[config.mk]
export PLATFORM = asap7
export DESIGN_NAME = uart_if_param
export DESIGN_NICKNAME = d
export VERILOG_FILES = /design/src/rtl/uart_if_param.sv
export SDC_FILE = /design/constraint.sdc
export NUM_CORES = 1
export LEC_CHECK = 0
export BUFFER_PORTS_ARGS = -buffer_cell BUFx2_ASAP7_75t_R
export CORE_ASPECT_RATIO = 0.5
export CORE_MARGIN = 1.2
export CORE_UTILIZATION = 30
export CORNER = BC
export CTS_BUF_LIST = BUFx4_ASAP7_75t_R
export CTS_CLUSTER_DIAMETER = 25
export DETAILED_ROUTE_END_ITERATION = 10
export GPL_TIMING_DRIVEN = 0
export PLACE_DENSITY = 0.47
export SYNTH_ARGS = -nofsm -noshare
export SYNTH_HDL_FRONTEND = slang
export SYNTH_SLANG_ARGS = --single-unit
[constraint.sdc]
# times in ps, capacitances in fF
create_clock -name clk -period 820 [get_ports clk]
set_input_delay 0 -clock clk [delete_from_list [all_inputs] [get_ports clk]]
set_output_delay 0 -clock clk [all_outputs]
set_load 1 [all_outputs]
[src/rtl/uart_if_param.sv]
// Full-duplex UART with a majority-voted receiver, rx/tx FIFOs and sticky error flags.
// Optional parity bit when UART_PARITY_EN is defined (adds parity_odd / err_parity).
module uart_if_param #(
  parameter int FIFO_AW   = 3,
  parameter int DATA_BITS = 8,
  parameter int STOP_BITS = 1
) (
  input  logic             clk,
  input  logic             rst,
  input  logic             rx,
  output logic             tx,
  input  logic [15:0]      baud_div,
  input  logic             rx_rden,
  output logic [7:0]       rx_rdata,
  output logic             rx_dvalid,
  output logic             rx_full,
  output logic [FIFO_AW:0] rx_count,
  input  logic             tx_wten,
  input  logic [7:0]       tx_wdata,
  output logic             tx_full,
  output logic             tx_busy,
  input  logic             err_clr,
`ifdef UART_PARITY_EN
  input  logic             parity_odd,
  output logic             err_parity,
`endif
  output logic             err_frame,
  output logic             err_overrun,
  output logic             err_underrun
);
  localparam int DEPTH = 1 << FIFO_AW;
  localparam int CW    = FIFO_AW + 1;
  localparam logic [3:0] LAST_DBIT = 4'(DATA_BITS - 1);
  localparam logic [3:0] LAST_SBIT = 4'(STOP_BITS - 1);

  typedef enum logic [2:0] {S_IDLE, S_START, S_DATA, S_PAR, S_STOP} state_e;

  // rx front end
  logic       sync1_q, sync2_q;
  logic [4:0] taps_q;
  logic [2:0] ones;
  logic       maj, start_det;
  assign ones = 3'(taps_q[0]) + 3'(taps_q[1]) + 3'(taps_q[2]) + 3'(taps_q[3]) + 3'(taps_q[4]);
  assign maj = (ones >= 3'd3);
  assign start_det = taps_q[0] & ~sync2_q;

  // rx FSM
  state_e                 rx_st_q, rx_st_d;
  logic [15:0]            rx_cnt_q, rx_cnt_d, rx_div_q, rx_div_d;
  logic [3:0]             rx_bit_q, rx_bit_d;
  logic [DATA_BITS-1:0]   rx_sh_q, rx_sh_d;
  logic                   rx_tick, rx_wr, set_frame, set_rx_ovr;
`ifdef UART_PARITY_EN
  logic                   set_par, err_par_q, err_par_d, tx_par_q, tx_par_d;
`endif

  // FIFOs
  logic [DATA_BITS-1:0]   rxf_mem_q [DEPTH];
  logic [DATA_BITS-1:0]   txf_mem_q [DEPTH];
  logic [FIFO_AW-1:0]     rxf_wp_q, rxf_wp_d, rxf_rp_q, rxf_rp_d;
  logic [FIFO_AW-1:0]     txf_wp_q, txf_wp_d, txf_rp_q, txf_rp_d;
  logic [CW-1:0]          rxf_cnt_q, rxf_cnt_d, txf_cnt_q, txf_cnt_d;
  logic                   rxf_push, rxf_pop, txf_push, txf_pop;
  logic [DATA_BITS-1:0]   txf_head;

  // tx FSM
  state_e                 tx_st_q, tx_st_d;
  logic [15:0]            tx_cnt_q, tx_cnt_d, tx_div_q, tx_div_d;
  logic [3:0]             tx_bit_q, tx_bit_d;
  logic [DATA_BITS-1:0]   tx_sh_q, tx_sh_d;
  logic                   tx_q, tx_d, tx_tick, tx_load;

  logic err_frame_q, err_frame_d, err_ovr_q, err_ovr_d, err_und_q, err_und_d;

  assign rx_tick = (rx_cnt_q <= 16'd1);
  assign tx_tick = (tx_cnt_q <= 16'd1);

  always_comb begin
    rx_st_d    = rx_st_q;
    rx_cnt_d   = (rx_cnt_q != 16'd0) ? rx_cnt_q - 16'd1 : 16'd0;
    rx_div_d   = rx_div_q;
    rx_bit_d   = rx_bit_q;
    rx_sh_d    = rx_sh_q;
    rx_wr      = 1'b0;
    set_frame  = 1'b0;
    set_rx_ovr = 1'b0;
`ifdef UART_PARITY_EN
    set_par    = 1'b0;
`endif
    case (rx_st_q)
      S_IDLE: if (start_det) begin
        rx_st_d  = S_START;
        rx_cnt_d = baud_div >> 1;
        rx_div_d = baud_div;
      end
      S_START: if (rx_tick) begin
        // a start bit that is high again at mid-bit was a glitch
        if (!maj) begin
          rx_st_d  = S_DATA;
          rx_cnt_d = rx_div_q;
          rx_bit_d = 4'd0;
        end else begin
          rx_st_d = S_IDLE;
        end
      end
      S_DATA: if (rx_tick) begin
        rx_sh_d  = {maj, rx_sh_q[DATA_BITS-1:1]};
        rx_cnt_d = rx_div_q;
        rx_bit_d = rx_bit_q + 4'd1;
`ifdef UART_PARITY_EN
        if (rx_bit_q == LAST_DBIT) rx_st_d = S_PAR;
`else
        if (rx_bit_q == LAST_DBIT) rx_st_d = S_STOP;
`endif
      end
`ifdef UART_PARITY_EN
      S_PAR: if (rx_tick) begin
        set_par  = ((^rx_sh_q) ^ maj) != parity_odd;
        rx_st_d  = S_STOP;
        rx_cnt_d = rx_div_q;
      end
`endif
      S_STOP: if (rx_tick) begin
        rx_st_d = S_IDLE;
        if (!maj)        set_frame  = 1'b1;
        else if (rx_full) set_rx_ovr = 1'b1;
        else             rx_wr      = 1'b1;
      end
      default: rx_st_d = S_IDLE;
    endcase
  end

  assign rxf_push  = rx_wr;
  assign rxf_pop   = rx_rden & rx_dvalid;
  assign rxf_wp_d  = rxf_wp_q + FIFO_AW'(rxf_push);
  assign rxf_rp_d  = rxf_rp_q + FIFO_AW'(rxf_pop);
  assign rxf_cnt_d = rxf_cnt_q + CW'(rxf_push) - CW'(rxf_pop);
  assign rx_dvalid = (rxf_cnt_q != '0);
  assign rx_full   = (rxf_cnt_q == CW'(DEPTH));
  assign rx_count  = rxf_cnt_q;

  always_comb begin
    rx_rdata = '0;
    rx_rdata[DATA_BITS-1:0] = rxf_mem_q[rxf_rp_q];
  end

  assign txf_push  = tx_wten & ~tx_full;
  assign txf_head  = txf_mem_q[txf_rp_q];
  assign txf_wp_d  = txf_wp_q + FIFO_AW'(txf_push);
  assign txf_rp_d  = txf_rp_q + FIFO_AW'(txf_pop);
  assign txf_cnt_d = txf_cnt_q + CW'(txf_push) - CW'(txf_pop);
  assign tx_full   = (txf_cnt_q == CW'(DEPTH));
  assign tx_busy   = (tx_st_q != S_IDLE) || (txf_cnt_q != '0);
  assign tx        = tx_q;

  always_comb begin
    tx_st_d  = tx_st_q;
    tx_cnt_d = (tx_cnt_q != 16'd0) ? tx_cnt_q - 16'd1 : 16'd0;
    tx_div_d = tx_div_q;
    tx_bit_d = tx_bit_q;
    tx_sh_d  = tx_sh_q;
    tx_d     = tx_q;
    tx_load  = 1'b0;
    txf_pop  = 1'b0;
`ifdef UART_PARITY_EN
    tx_par_d = tx_par_q;
`endif
    case (tx_st_q)
      S_IDLE: if (txf_cnt_q != '0) tx_load = 1'b1;
      S_START: if (tx_tick) begin
        tx_st_d  = S_DATA;
        tx_cnt_d = tx_div_q;
        tx_bit_d = 4'd0;
        tx_d     = tx_sh_q[0];
      end
      S_DATA: if (tx_tick) begin
        tx_cnt_d = tx_div_q;
        if (tx_bit_q == LAST_DBIT) begin
`ifdef UART_PARITY_EN
          tx_st_d = S_PAR;
          tx_d    = tx_par_q;
`else
          tx_st_d  = S_STOP;
          tx_d     = 1'b1;
          tx_bit_d = 4'd0;
`endif
        end else begin
          tx_sh_d  = tx_sh_q >> 1;
          tx_d     = tx_sh_q[1];
          tx_bit_d = tx_bit_q + 4'd1;
        end
      end
`ifdef UART_PARITY_EN
      S_PAR: if (tx_tick) begin
        tx_st_d  = S_STOP;
        tx_d     = 1'b1;
        tx_cnt_d = tx_div_q;
        tx_bit_d = 4'd0;
      end
`endif
      S_STOP: if (tx_tick) begin
        if (tx_bit_q == LAST_SBIT) begin
          // chain straight into the next start bit when more data is queued
          if (txf_cnt_q != '0) tx_load = 1'b1;
          else begin
            tx_st_d = S_IDLE;
            tx_d    = 1'b1;
          end
        end else begin
          tx_bit_d = tx_bit_q + 4'd1;
          tx_cnt_d = tx_div_q;
        end
      end
      default: begin
        tx_st_d = S_IDLE;
        tx_d    = 1'b1;
      end
    endcase
    if (tx_load) begin
      txf_pop  = 1'b1;
      tx_sh_d  = txf_head;
      tx_div_d = baud_div;
      tx_cnt_d = baud_div;
      tx_st_d  = S_START;
      tx_d     = 1'b0;
`ifdef UART_PARITY_EN
      tx_par_d = (^txf_head) ^ parity_odd;
`endif
    end
  end

  // set-dominant sticky flags
  assign err_frame_d = set_frame | (err_frame_q & ~err_clr);
  assign err_ovr_d   = set_rx_ovr | (tx_wten & tx_full) | (err_ovr_q & ~err_clr);
  assign err_und_d   = (rx_rden & ~rx_dvalid) | (err_und_q & ~err_clr);
  assign err_frame    = err_frame_q;
  assign err_overrun  = err_ovr_q;
  assign err_underrun = err_und_q;
`ifdef UART_PARITY_EN
  assign err_par_d  = set_par | (err_par_q & ~err_clr);
  assign err_parity = err_par_q;
`endif

  always_ff @(posedge clk) begin
    if (rxf_push) rxf_mem_q[rxf_wp_q] <= rx_sh_q;
    if (txf_push) txf_mem_q[txf_wp_q] <= tx_wdata[DATA_BITS-1:0];
  end

  always_ff @(posedge clk or posedge rst) begin
    if (rst) begin
      sync1_q     <= 1'b1;
      sync2_q     <= 1'b1;
      taps_q      <= '1;
      rx_st_q     <= S_IDLE;
      rx_cnt_q    <= '0;
      rx_div_q    <= '0;
      rx_bit_q    <= '0;
      rx_sh_q     <= '0;
      rxf_wp_q    <= '0;
      rxf_rp_q    <= '0;
      rxf_cnt_q   <= '0;
      txf_wp_q    <= '0;
      txf_rp_q    <= '0;
      txf_cnt_q   <= '0;
      tx_st_q     <= S_IDLE;
      tx_cnt_q    <= '0;
      tx_div_q    <= '0;
      tx_bit_q    <= '0;
      tx_sh_q     <= '0;
      tx_q        <= 1'b1;
      err_frame_q <= 1'b0;
      err_ovr_q   <= 1'b0;
      err_und_q   <= 1'b0;
`ifdef UART_PARITY_EN
      err_par_q   <= 1'b0;
      tx_par_q    <= 1'b0;
`endif
    end else begin
      sync1_q     <= rx;
      sync2_q     <= sync1_q;
      taps_q      <= {taps_q[3:0], sync2_q};
      rx_st_q     <= rx_st_d;
      rx_cnt_q    <= rx_cnt_d;
      rx_div_q    <= rx_div_d;
      rx_bit_q    <= rx_bit_d;
      rx_sh_q     <= rx_sh_d;
      rxf_wp_q    <= rxf_wp_d;
      rxf_rp_q    <= rxf_rp_d;
      rxf_cnt_q   <= rxf_cnt_d;
      txf_wp_q    <= txf_wp_d;
      txf_rp_q    <= txf_rp_d;
      txf_cnt_q   <= txf_cnt_d;
      tx_st_q     <= tx_st_d;
      tx_cnt_q    <= tx_cnt_d;
      tx_div_q    <= tx_div_d;
      tx_bit_q    <= tx_bit_d;
      tx_sh_q     <= tx_sh_d;
      tx_q        <= tx_d;
      err_frame_q <= err_frame_d;
      err_ovr_q   <= err_ovr_d;
      err_und_q   <= err_und_d;
`ifdef UART_PARITY_EN
      err_par_q   <= err_par_d;
      tx_par_q    <= tx_par_d;
`endif
    end
  end
endmodule
==> flow_metrics.tcl, run 1 <==
set metrics [dict create \
    run_status "completed" \
    library_cell_with_the_highest_instance_count_after_synthesis "INVx1" \
    holdPathStages 7 \
    design.die.area_um2 739.2 \
    post_cts_resized 0 \
    timing.final.hold_violations 0 \
    dieWidth_um 37.27 \
    final.setup.tns_ps 0 \
    netlist.area_leader.share_pct 25.98 \
    route.antenna.remaining_nets 0 \
    clkTransAtPathRegs_ps 16 \
    worstSetupEndpointType "flip-flop" \
    number_of_global_route_vias_before_repair 12260 \
    hpwl_mm 2.876 \
    clkLatencyLatePin_ps 73 \
    clock_root_buffer_master "BUFx4" \
    final_util_pct 36.00 \
    antennaDiodeCount 0 \
    power_leakage_nw 123.1 \
    fraction_of_registers_with_async_set_reset_pct 49.41 \
    cts_num_sinks 253 \
    syn_area_per_cell_um2 0.1404 \
    synth_sequential_area_ratio_pct 46.45 \
    ff2ff_setup_slack_ps 506 \
    avgViaCountPerCell 6.942 \
    path_max_fanout 7 \
    wire_length_of_the_first_global_routing_pass_mm 6.429 \
    cp_data_required_time_ps 878 \
    holdPathEnd "tx_cnt_q[8]" \
    crit_path_cell_trace "AND5x2 -> AND5x2 -> INVx3 -> OR5x1 -> BUFx3 -> XNOR2x2 -> OR2x2 -> FAx1 -> XNOR2x2 -> XNOR2x2" \
    yosys_warnings 1 \
    report.power.total_w 0.001959 \
    ys_top_cells_by_count "139 x INVx1, 128 x DFFHQNx1, 125 x DFFASRHQNx1" \
    cp_slowest_stage_delay_ps 55 \
    drc_errors 0 \
    arrival_ps 372 \
    coreArea_um2 600.9 \
    ys_seq_elements 253 \
    rsz0062_at_grt "no" \
    pin_count_of_the_biggest_net_entering_global_routing 49 \
    cp-start-kind "flip-flop" \
    dr.first_iter.drc_count 242 \
    synth_top_flop_cell "DFFHQNx1" \
    nNetsFinal 1725 \
    port-buffer-count 49 \
    ctsLongestPathBuffers 3 \
    areaGrowthSynthToFinish_pct 18.63 \
    critPathSlowestCell "DFFASRHQNx1" \
    power.ir.vdd_worst_mv 2.244 \
    gpl_wtd_cong 0.5441 \
    power_per_cell_area_nw_per_um2 9054 \
    floorplan.initialDensity_pct 30.35 \
    floorplan.rows 64 \
    tritoncts "built" \
    holdCritStartpoint "baud_div[8]" \
    wl_mm 4.170 \
    timing.critical_path.mode_cell "XNOR2x2" \
    post_synthesis_cell_area_um2 182.4 \
    grt_overflow_total 0 \
    finish_stage_setup_viols 0 \
    layout_cell_share_with_drive_strength_beyond_1_pct 40.66 \
    synth_cell_type_count 36 \
    worstMarginPinSlew_ps 188.1 \
    timing.critical_path.buf_inv 2 \
    routed-via-count 13090 \
    critical_path.reg2reg.startpoint "rx_cnt_q[12]" \
    rr_endpoint "rx_count[2]" \
    hold_path.class "input port to flip-flop" \
    drv.max_cap_violation_count 0 \
    cts_made_buffers 41 \
    dieHeight_um 19.84 \
    number_of_instances_in_the_synthesized_netlist 1299 \
    ys_top_cells_by_area "DFFASRHQNx1 26%, DFFHQNx1 20%, AOI21x1 5.2%" \
    fin_worst_skew_ps 4.720 \
    family_with_the_most_delay_on_the_worst_path "simple AND/OR/NAND/NOR gates" \
    max_freq_mhz 3184 \
    reg2regPathDepth 10 \
    worst_rel_slew_slack_pct 41.23 \
    layout_worst_path_cycle_share_pct 38.30 \
    drtPass1Iterations 3 \
    num_io_pins 50 \
    slew_viol_final 0 \
    wire_per_inst_um 2.212 \
    criticalPathCategory "flip-flop to flip-flop" \
    h-tree-depth 2 \
    fin_crit_ps 314.1 \
    library_cell_occupying_the_most_area_in_the_post_synthesis_netlist "DFFASRHQNx1" \
    globalRouteTotalUtil_pct 6.787 \
]
==> cell families (layout without fill, tap and decap cells) <==
family	after synthesis	after routing	share of synthesized area, %
XOR/XNOR	38	38	3.342
AND/OR/NAND/NOR	417	417	20.84
adder cells (fa/ha/maj)	3	3	0.3358
buffers and inverters	221	522	6.667
other	1	125	0.02398
AO/OA/AOI/OAI	366	366	22.34
flip-flops	253	253	46.45
==> flip-flops by register name, indices dropped and copies added, names as in the netlist, 4 cells and up <==
register	cells
txf_mem_q	64
txf_cnt_q	4
tx_div_q	16
tx_cnt_q	16
rx_sh_q	8
rx_count	4
tx_sh_q	8
rx_bit_q	4
tx_bit_q	4
taps_q	5
rxf_mem_q	64
rx_div_q	16
rx_cnt_q	16
==> layer usage <==
layer / track usage, % / routed length [um] / vias up
M7: 0 / 0 / -
M6: 0 / 0 / 0
M5: 1.245 / 102 / 0
M4: 1.678 / 249 / 99
M3: 14.17 / 2055 / 458
M2: 15.74 / 1763 / 7466
M1: - / - / 5063
==> worst max-delay path by stage <==
stage	startpoint	to	slack, ps	depth (start not counted)
final	rx_cnt_q[12]	rx_count[2]	506	10
after global routing	taps_q[1]	rx_count[2]	497	10
after CTS	taps_q[1]	rx_count[2]	507	10
after detailed placement	taps_q[1]	rx_count[2]	508	10
after global placement	rst	taps_q[4]	356	2
after floorplan	rst	sync1_q	486	1
==> cells in the final DEF (no fill, tap or decap), types with 2 or more instances in the layout <==
| master | count |
|---|---|
| OR5x1 | 8 |
| NOR3x1 | 2 |
| AND4x1 | 22 |
| OA211x2 | 66 |
| TIEHIx1 | 125 |
| BUFx3 | 2 |
| BUFx16f | 2 |
| OAI21x1 | 15 |
| BUFx2 | 302 |
| OR2x2 | 43 |
| NOR2x1 | 78 |
| AOI21x1 | 82 |
| XNOR2x2 | 37 |
| AND5x2 | 3 |
| INVx3 | 2 |
| INVx2 | 5 |
| OR4x1 | 6 |
| AO21x1 | 86 |
| AND3x1 | 34 |
| AO32x1 | 13 |
| BUFx4 | 60 |
| DFFASRHQNx1 | 125 |
| OA21x2 | 71 |
| NAND2x1 | 100 |
| INVx1 | 148 |
| AO222x2 | 19 |
| AND5x1 | 2 |
| AO22x1 | 2 |
| FAx1 | 3 |
| DFFHQNx1 | 128 |
| AND2x2 | 85 |
| AO221x1 | 9 |
| OR3x1 | 33 |
==> report_power, final <==
part           leakage (nW)  internal [W]  switching [W]
clock                  4.89      0.000177       0.000177
sequential             31.9      0.000682       0.000119
combinational          86.3      0.000462       0.000342
==> tightest hold or removal path: stages <==
cell and delay, ps:
BUFx2 10, BUFx2 12, BUFx2 12, BUFx2 12, BUFx2 12, BUFx2 16
OA22x2 17
==> per-stage QoR <==
stage | instances | cell area (um^2) | hold slack (ps) | worst slack, ps
finish | 1885 | 216.4 | 7.303 | 505.9
detailed placement | 1635 | 196.7 | 1.245 | 508.3
global route | 1885 | 216.4 | 1.113 | 496.9
floorplan | 1423 | 187.8 | -9.972 | 486.5
global placement | 1633 | 196.1 | 1.339 | 355.8
CTS | 1885 | 216.4 | 0.6146 | 506.6
==> repair_timing <==
action                                  4_1_cts  5_1_grt
endpoints found under the setup margin        0        0
setup buffers                                 0        0
endpoints found under the hold margin       220        0
hold buffers                                175        0
==> cell type report <==
class | instances | area (um^2)
Inverter | 140 | 6.182
Tie cell | 125 | 5.468
Fill cell | 3001 | 384.6
Tap cell | 161 | 4.695
Clock inverter | 15 | 0.7290
Multi-Input combinational cell | 824 | 85.47
Buffer | 81 | 6.007
Clock buffer | 60 | 6.124
Sequential cell | 253 | 84.71
Timing Repair Buffer | 226 | 16.97
No activity file was read; power rests on OpenSTA's default activity.
==> run 2, diff against run 1 <==
- PLACE_DENSITY: 0.47 -> 0.48
- clock period: 820 -> 280 ps (I/O delays scaled with it)
==> run 2 against run 1 <==
Sequential power grew to 2.9 times the previous value. Count of clock-buffer cells in the layout grew 5. Non-clock buffer count up 12. The run now ends with negative setup slack unresolved. Register-to-register slack got worse by 520 ps. Worst hold slack worse by 1.7 ps. Maximum frequency grew 6.9%. Cell count rose by 0.58%.
==> flow_metrics.tcl, run 2 (same netlist as run 1, synthesis figures left out) <==
set metrics [dict create \
    run_status "complete, but fails checks" \
    failed_checks "negative setup slack" \
    wire_length_of_the_first_global_routing_pass_mm 6.429 \
    avgViaCountPerCell 6.905 \
    gpl_wtd_cong 0.5443 \
    num_io_pins 50 \
    design.die.area_um2 739.2 \
    holdPathStages 8 \
    cp_slowest_stage_delay_ps 57 \
    fin_worst_skew_ps 4.925 \
    reg2regPathDepth 9 \
    layout_cell_share_with_drive_strength_beyond_1_pct 41.27 \
    critical_path.reg2reg.startpoint "taps_q[1]" \
    dieWidth_um 37.27 \
    layout_worst_path_cycle_share_pct 104.9 \
    dieHeight_um 19.84 \
    final_cell_mix "294 x BUFx2, 145 x INVx1, 128 x DFFHQNx1" \
    coreArea_um2 600.9 \
    floorplan.rows 64 \
    worstSetupEndpointType "flip-flop" \
    drc_errors 0 \
    timing.final.hold_violations 0 \
    slew_viol_final 0 \
    clkLatencyLatePin_ps 73 \
    cp_data_required_time_ps 338 \
    clock_root_buffer_master "BUFx4" \
    timing.critical_path.buf_inv 0 \
    wire_per_inst_um 2.182 \
    crit_path_cell_trace "FAx1 -> OAI21x1 -> OA21x2 -> OR5x1 -> XNOR2x2 -> OR2x2 -> FAx1 -> XNOR2x2 -> XNOR2x2" \
    filler_cell_count 2983 \
    fin_area_um2 217.8 \
    holdPathEnd "err_frame" \
    hpwl_mm 2.839 \
    timing.critical_path.depth 9 \
    drtPass1Iterations 4 \
    cp-start-kind "flip-flop" \
    power_per_cell_area_nw_per_um2 26580 \
    power_leakage_nw 124.8 \
    h-tree-depth 2 \
    timing.critical_path.mode_cell "XNOR2x2" \
    arrival_ps 352 \
    path_max_fanout 3 \
    clkTransAtPathRegs_ps 14 \
    fin_crit_ps 293.7 \
    number_of_global_route_vias_before_repair 12310 \
    worst_rel_slew_slack_pct 56.36 \
    criticalPathCategory "flip-flop to flip-flop" \
    nNetsFinal 1739 \
    routed-via-count 13090 \
    cts_num_sinks 253 \
    rsz0062_at_grt "yes" \
    final.setup.tns_ps -13.69 \
    tritoncts "built" \
    port-buffer-count 49 \
    dr.first_iter.drc_count 276 \
    layout_setup_ws_ps -13.69 \
    drv.max_cap_violation_count 0 \
    final_common_cell "BUFx2" \
    antennaDiodeCount 0 \
    max_freq_mhz 3405 \
    grt_overflow_total 0 \
    pin_count_of_the_biggest_net_entering_global_routing 56 \
    critPathSlowestCell "FAx1" \
    holdCritStartpoint "err_clr" \
    family_with_the_most_delay_on_the_worst_path "XOR/XNOR gates" \
    globalRouteTotalUtil_pct 6.754 \
    worstMarginPinSlew_ps 139.6 \
    areaGrowthSynthToFinish_pct 19.40 \
    placement.cell_area_um2 196.7 \
    wl_mm 4.138 \
    ctsLongestPathBuffers 3 \
    rr_endpoint "rx_count[2]" \
    power.ir.vdd_worst_mv 5.889 \
    layout_top_registers "rxf_mem_q: 64 flops, txf_mem_q: 64 flops" \
    finish_stage_setup_viols 1 \
    cts_made_buffers 43 \
    ff2ff_setup_slack_ps -14 \
    floorplan.initialDensity_pct 30.35 \
    route.antenna.remaining_nets 0 \
    hold_path.class "input port to flip-flop" \
]
run 2: changes by cell type in the layout (fill, tap and decap cells not counted), sizes merged:
cell	previous run	this run
BUF	367	384
INV	155	149
run 2: layer usage:
layer / GRT usage (%) / up-vias / share of wire, % / wire, um
M7: 0 / - / 0 / 0
M6: 0 / 0 / 0 / 0
M5: 1.196 / 0 / 2.4 / 101
M4: 1.642 / 113 / 6.1 / 251
M3: 14.12 / 500 / 49 / 2038
M2: 15.71 / 7390 / 42 / 1745
M1: - / 5088 / - / -
run 2: how the worst max path moves through the flow:
stage | from | end
after global placement | rx_cnt_q[11] | rx_count[2]
after floorplan | taps_q[1] | rx_count[2]
after CTS | taps_q[0] | rx_count[2]
after detailed placement | taps_q[1] | rx_count[2]
after global routing | taps_q[1] | rx_count[2]
final | taps_q[1] | rx_count[2]
run 2: layout make-up:
class	instances	area [um^2]	area share, %
Buffer	79	5.905	2.712
Tap cell	161	4.695	2.156
Multi-Input combinational cell	824	85.48	39.25
Clock inverter	9	0.4082	0.1875
Clock buffer	65	6.634	3.046
Sequential cell	253	84.71	38.90
Tie cell	125	5.468	2.511
Timing Repair Buffer	240	18.27	8.389
Inverter	140	6.197	2.845
run 2: worst register-to-register path, stage by stage (launching register included):
cell	delay (ps)
DFFASRHQNx1	50
FAx1	57
OAI21x1	23
OA21x2	20
OR5x1	20
XNOR2x2	28
OR2x2	18
FAx1	17
XNOR2x2	28
XNOR2x2	20
run 2: power breakdown:
group	switching [W]	internal (W)
Clock	0.000507	0.000553
Sequential	0.000336	0.00200
Combinational	0.00102	0.00137
Total	0.00186	0.00392
run 2: through the flow:
step	utilization [%]	worst slack, ps	cells	hold WS [ps]	power (W)
6_report	36.24	-13.69	1896	5.624	0.005787
5_1_grt	36.24	-19.78	1896	0.2930	0.006009
4_1_cts	36.11	-24.95	1888	0.3818	0.005807
3_5_place_dp	32.74	-30.68	1635	1.346	0.004611
3_3_place_gp	32.63	-27.39	1633	1.320	0.004593
2_1_floorplan	-	-18.95	1423	-9.972	0.004287
run 2: what timing repair did:
action                                 CTS  global route
gates resized for setup                  3             2
hold buffers                           170             0
endpoints found under the hold margin  268             0
pin swaps                                8             8
setup endpoints to repair                3            23
setup buffers                           10             9
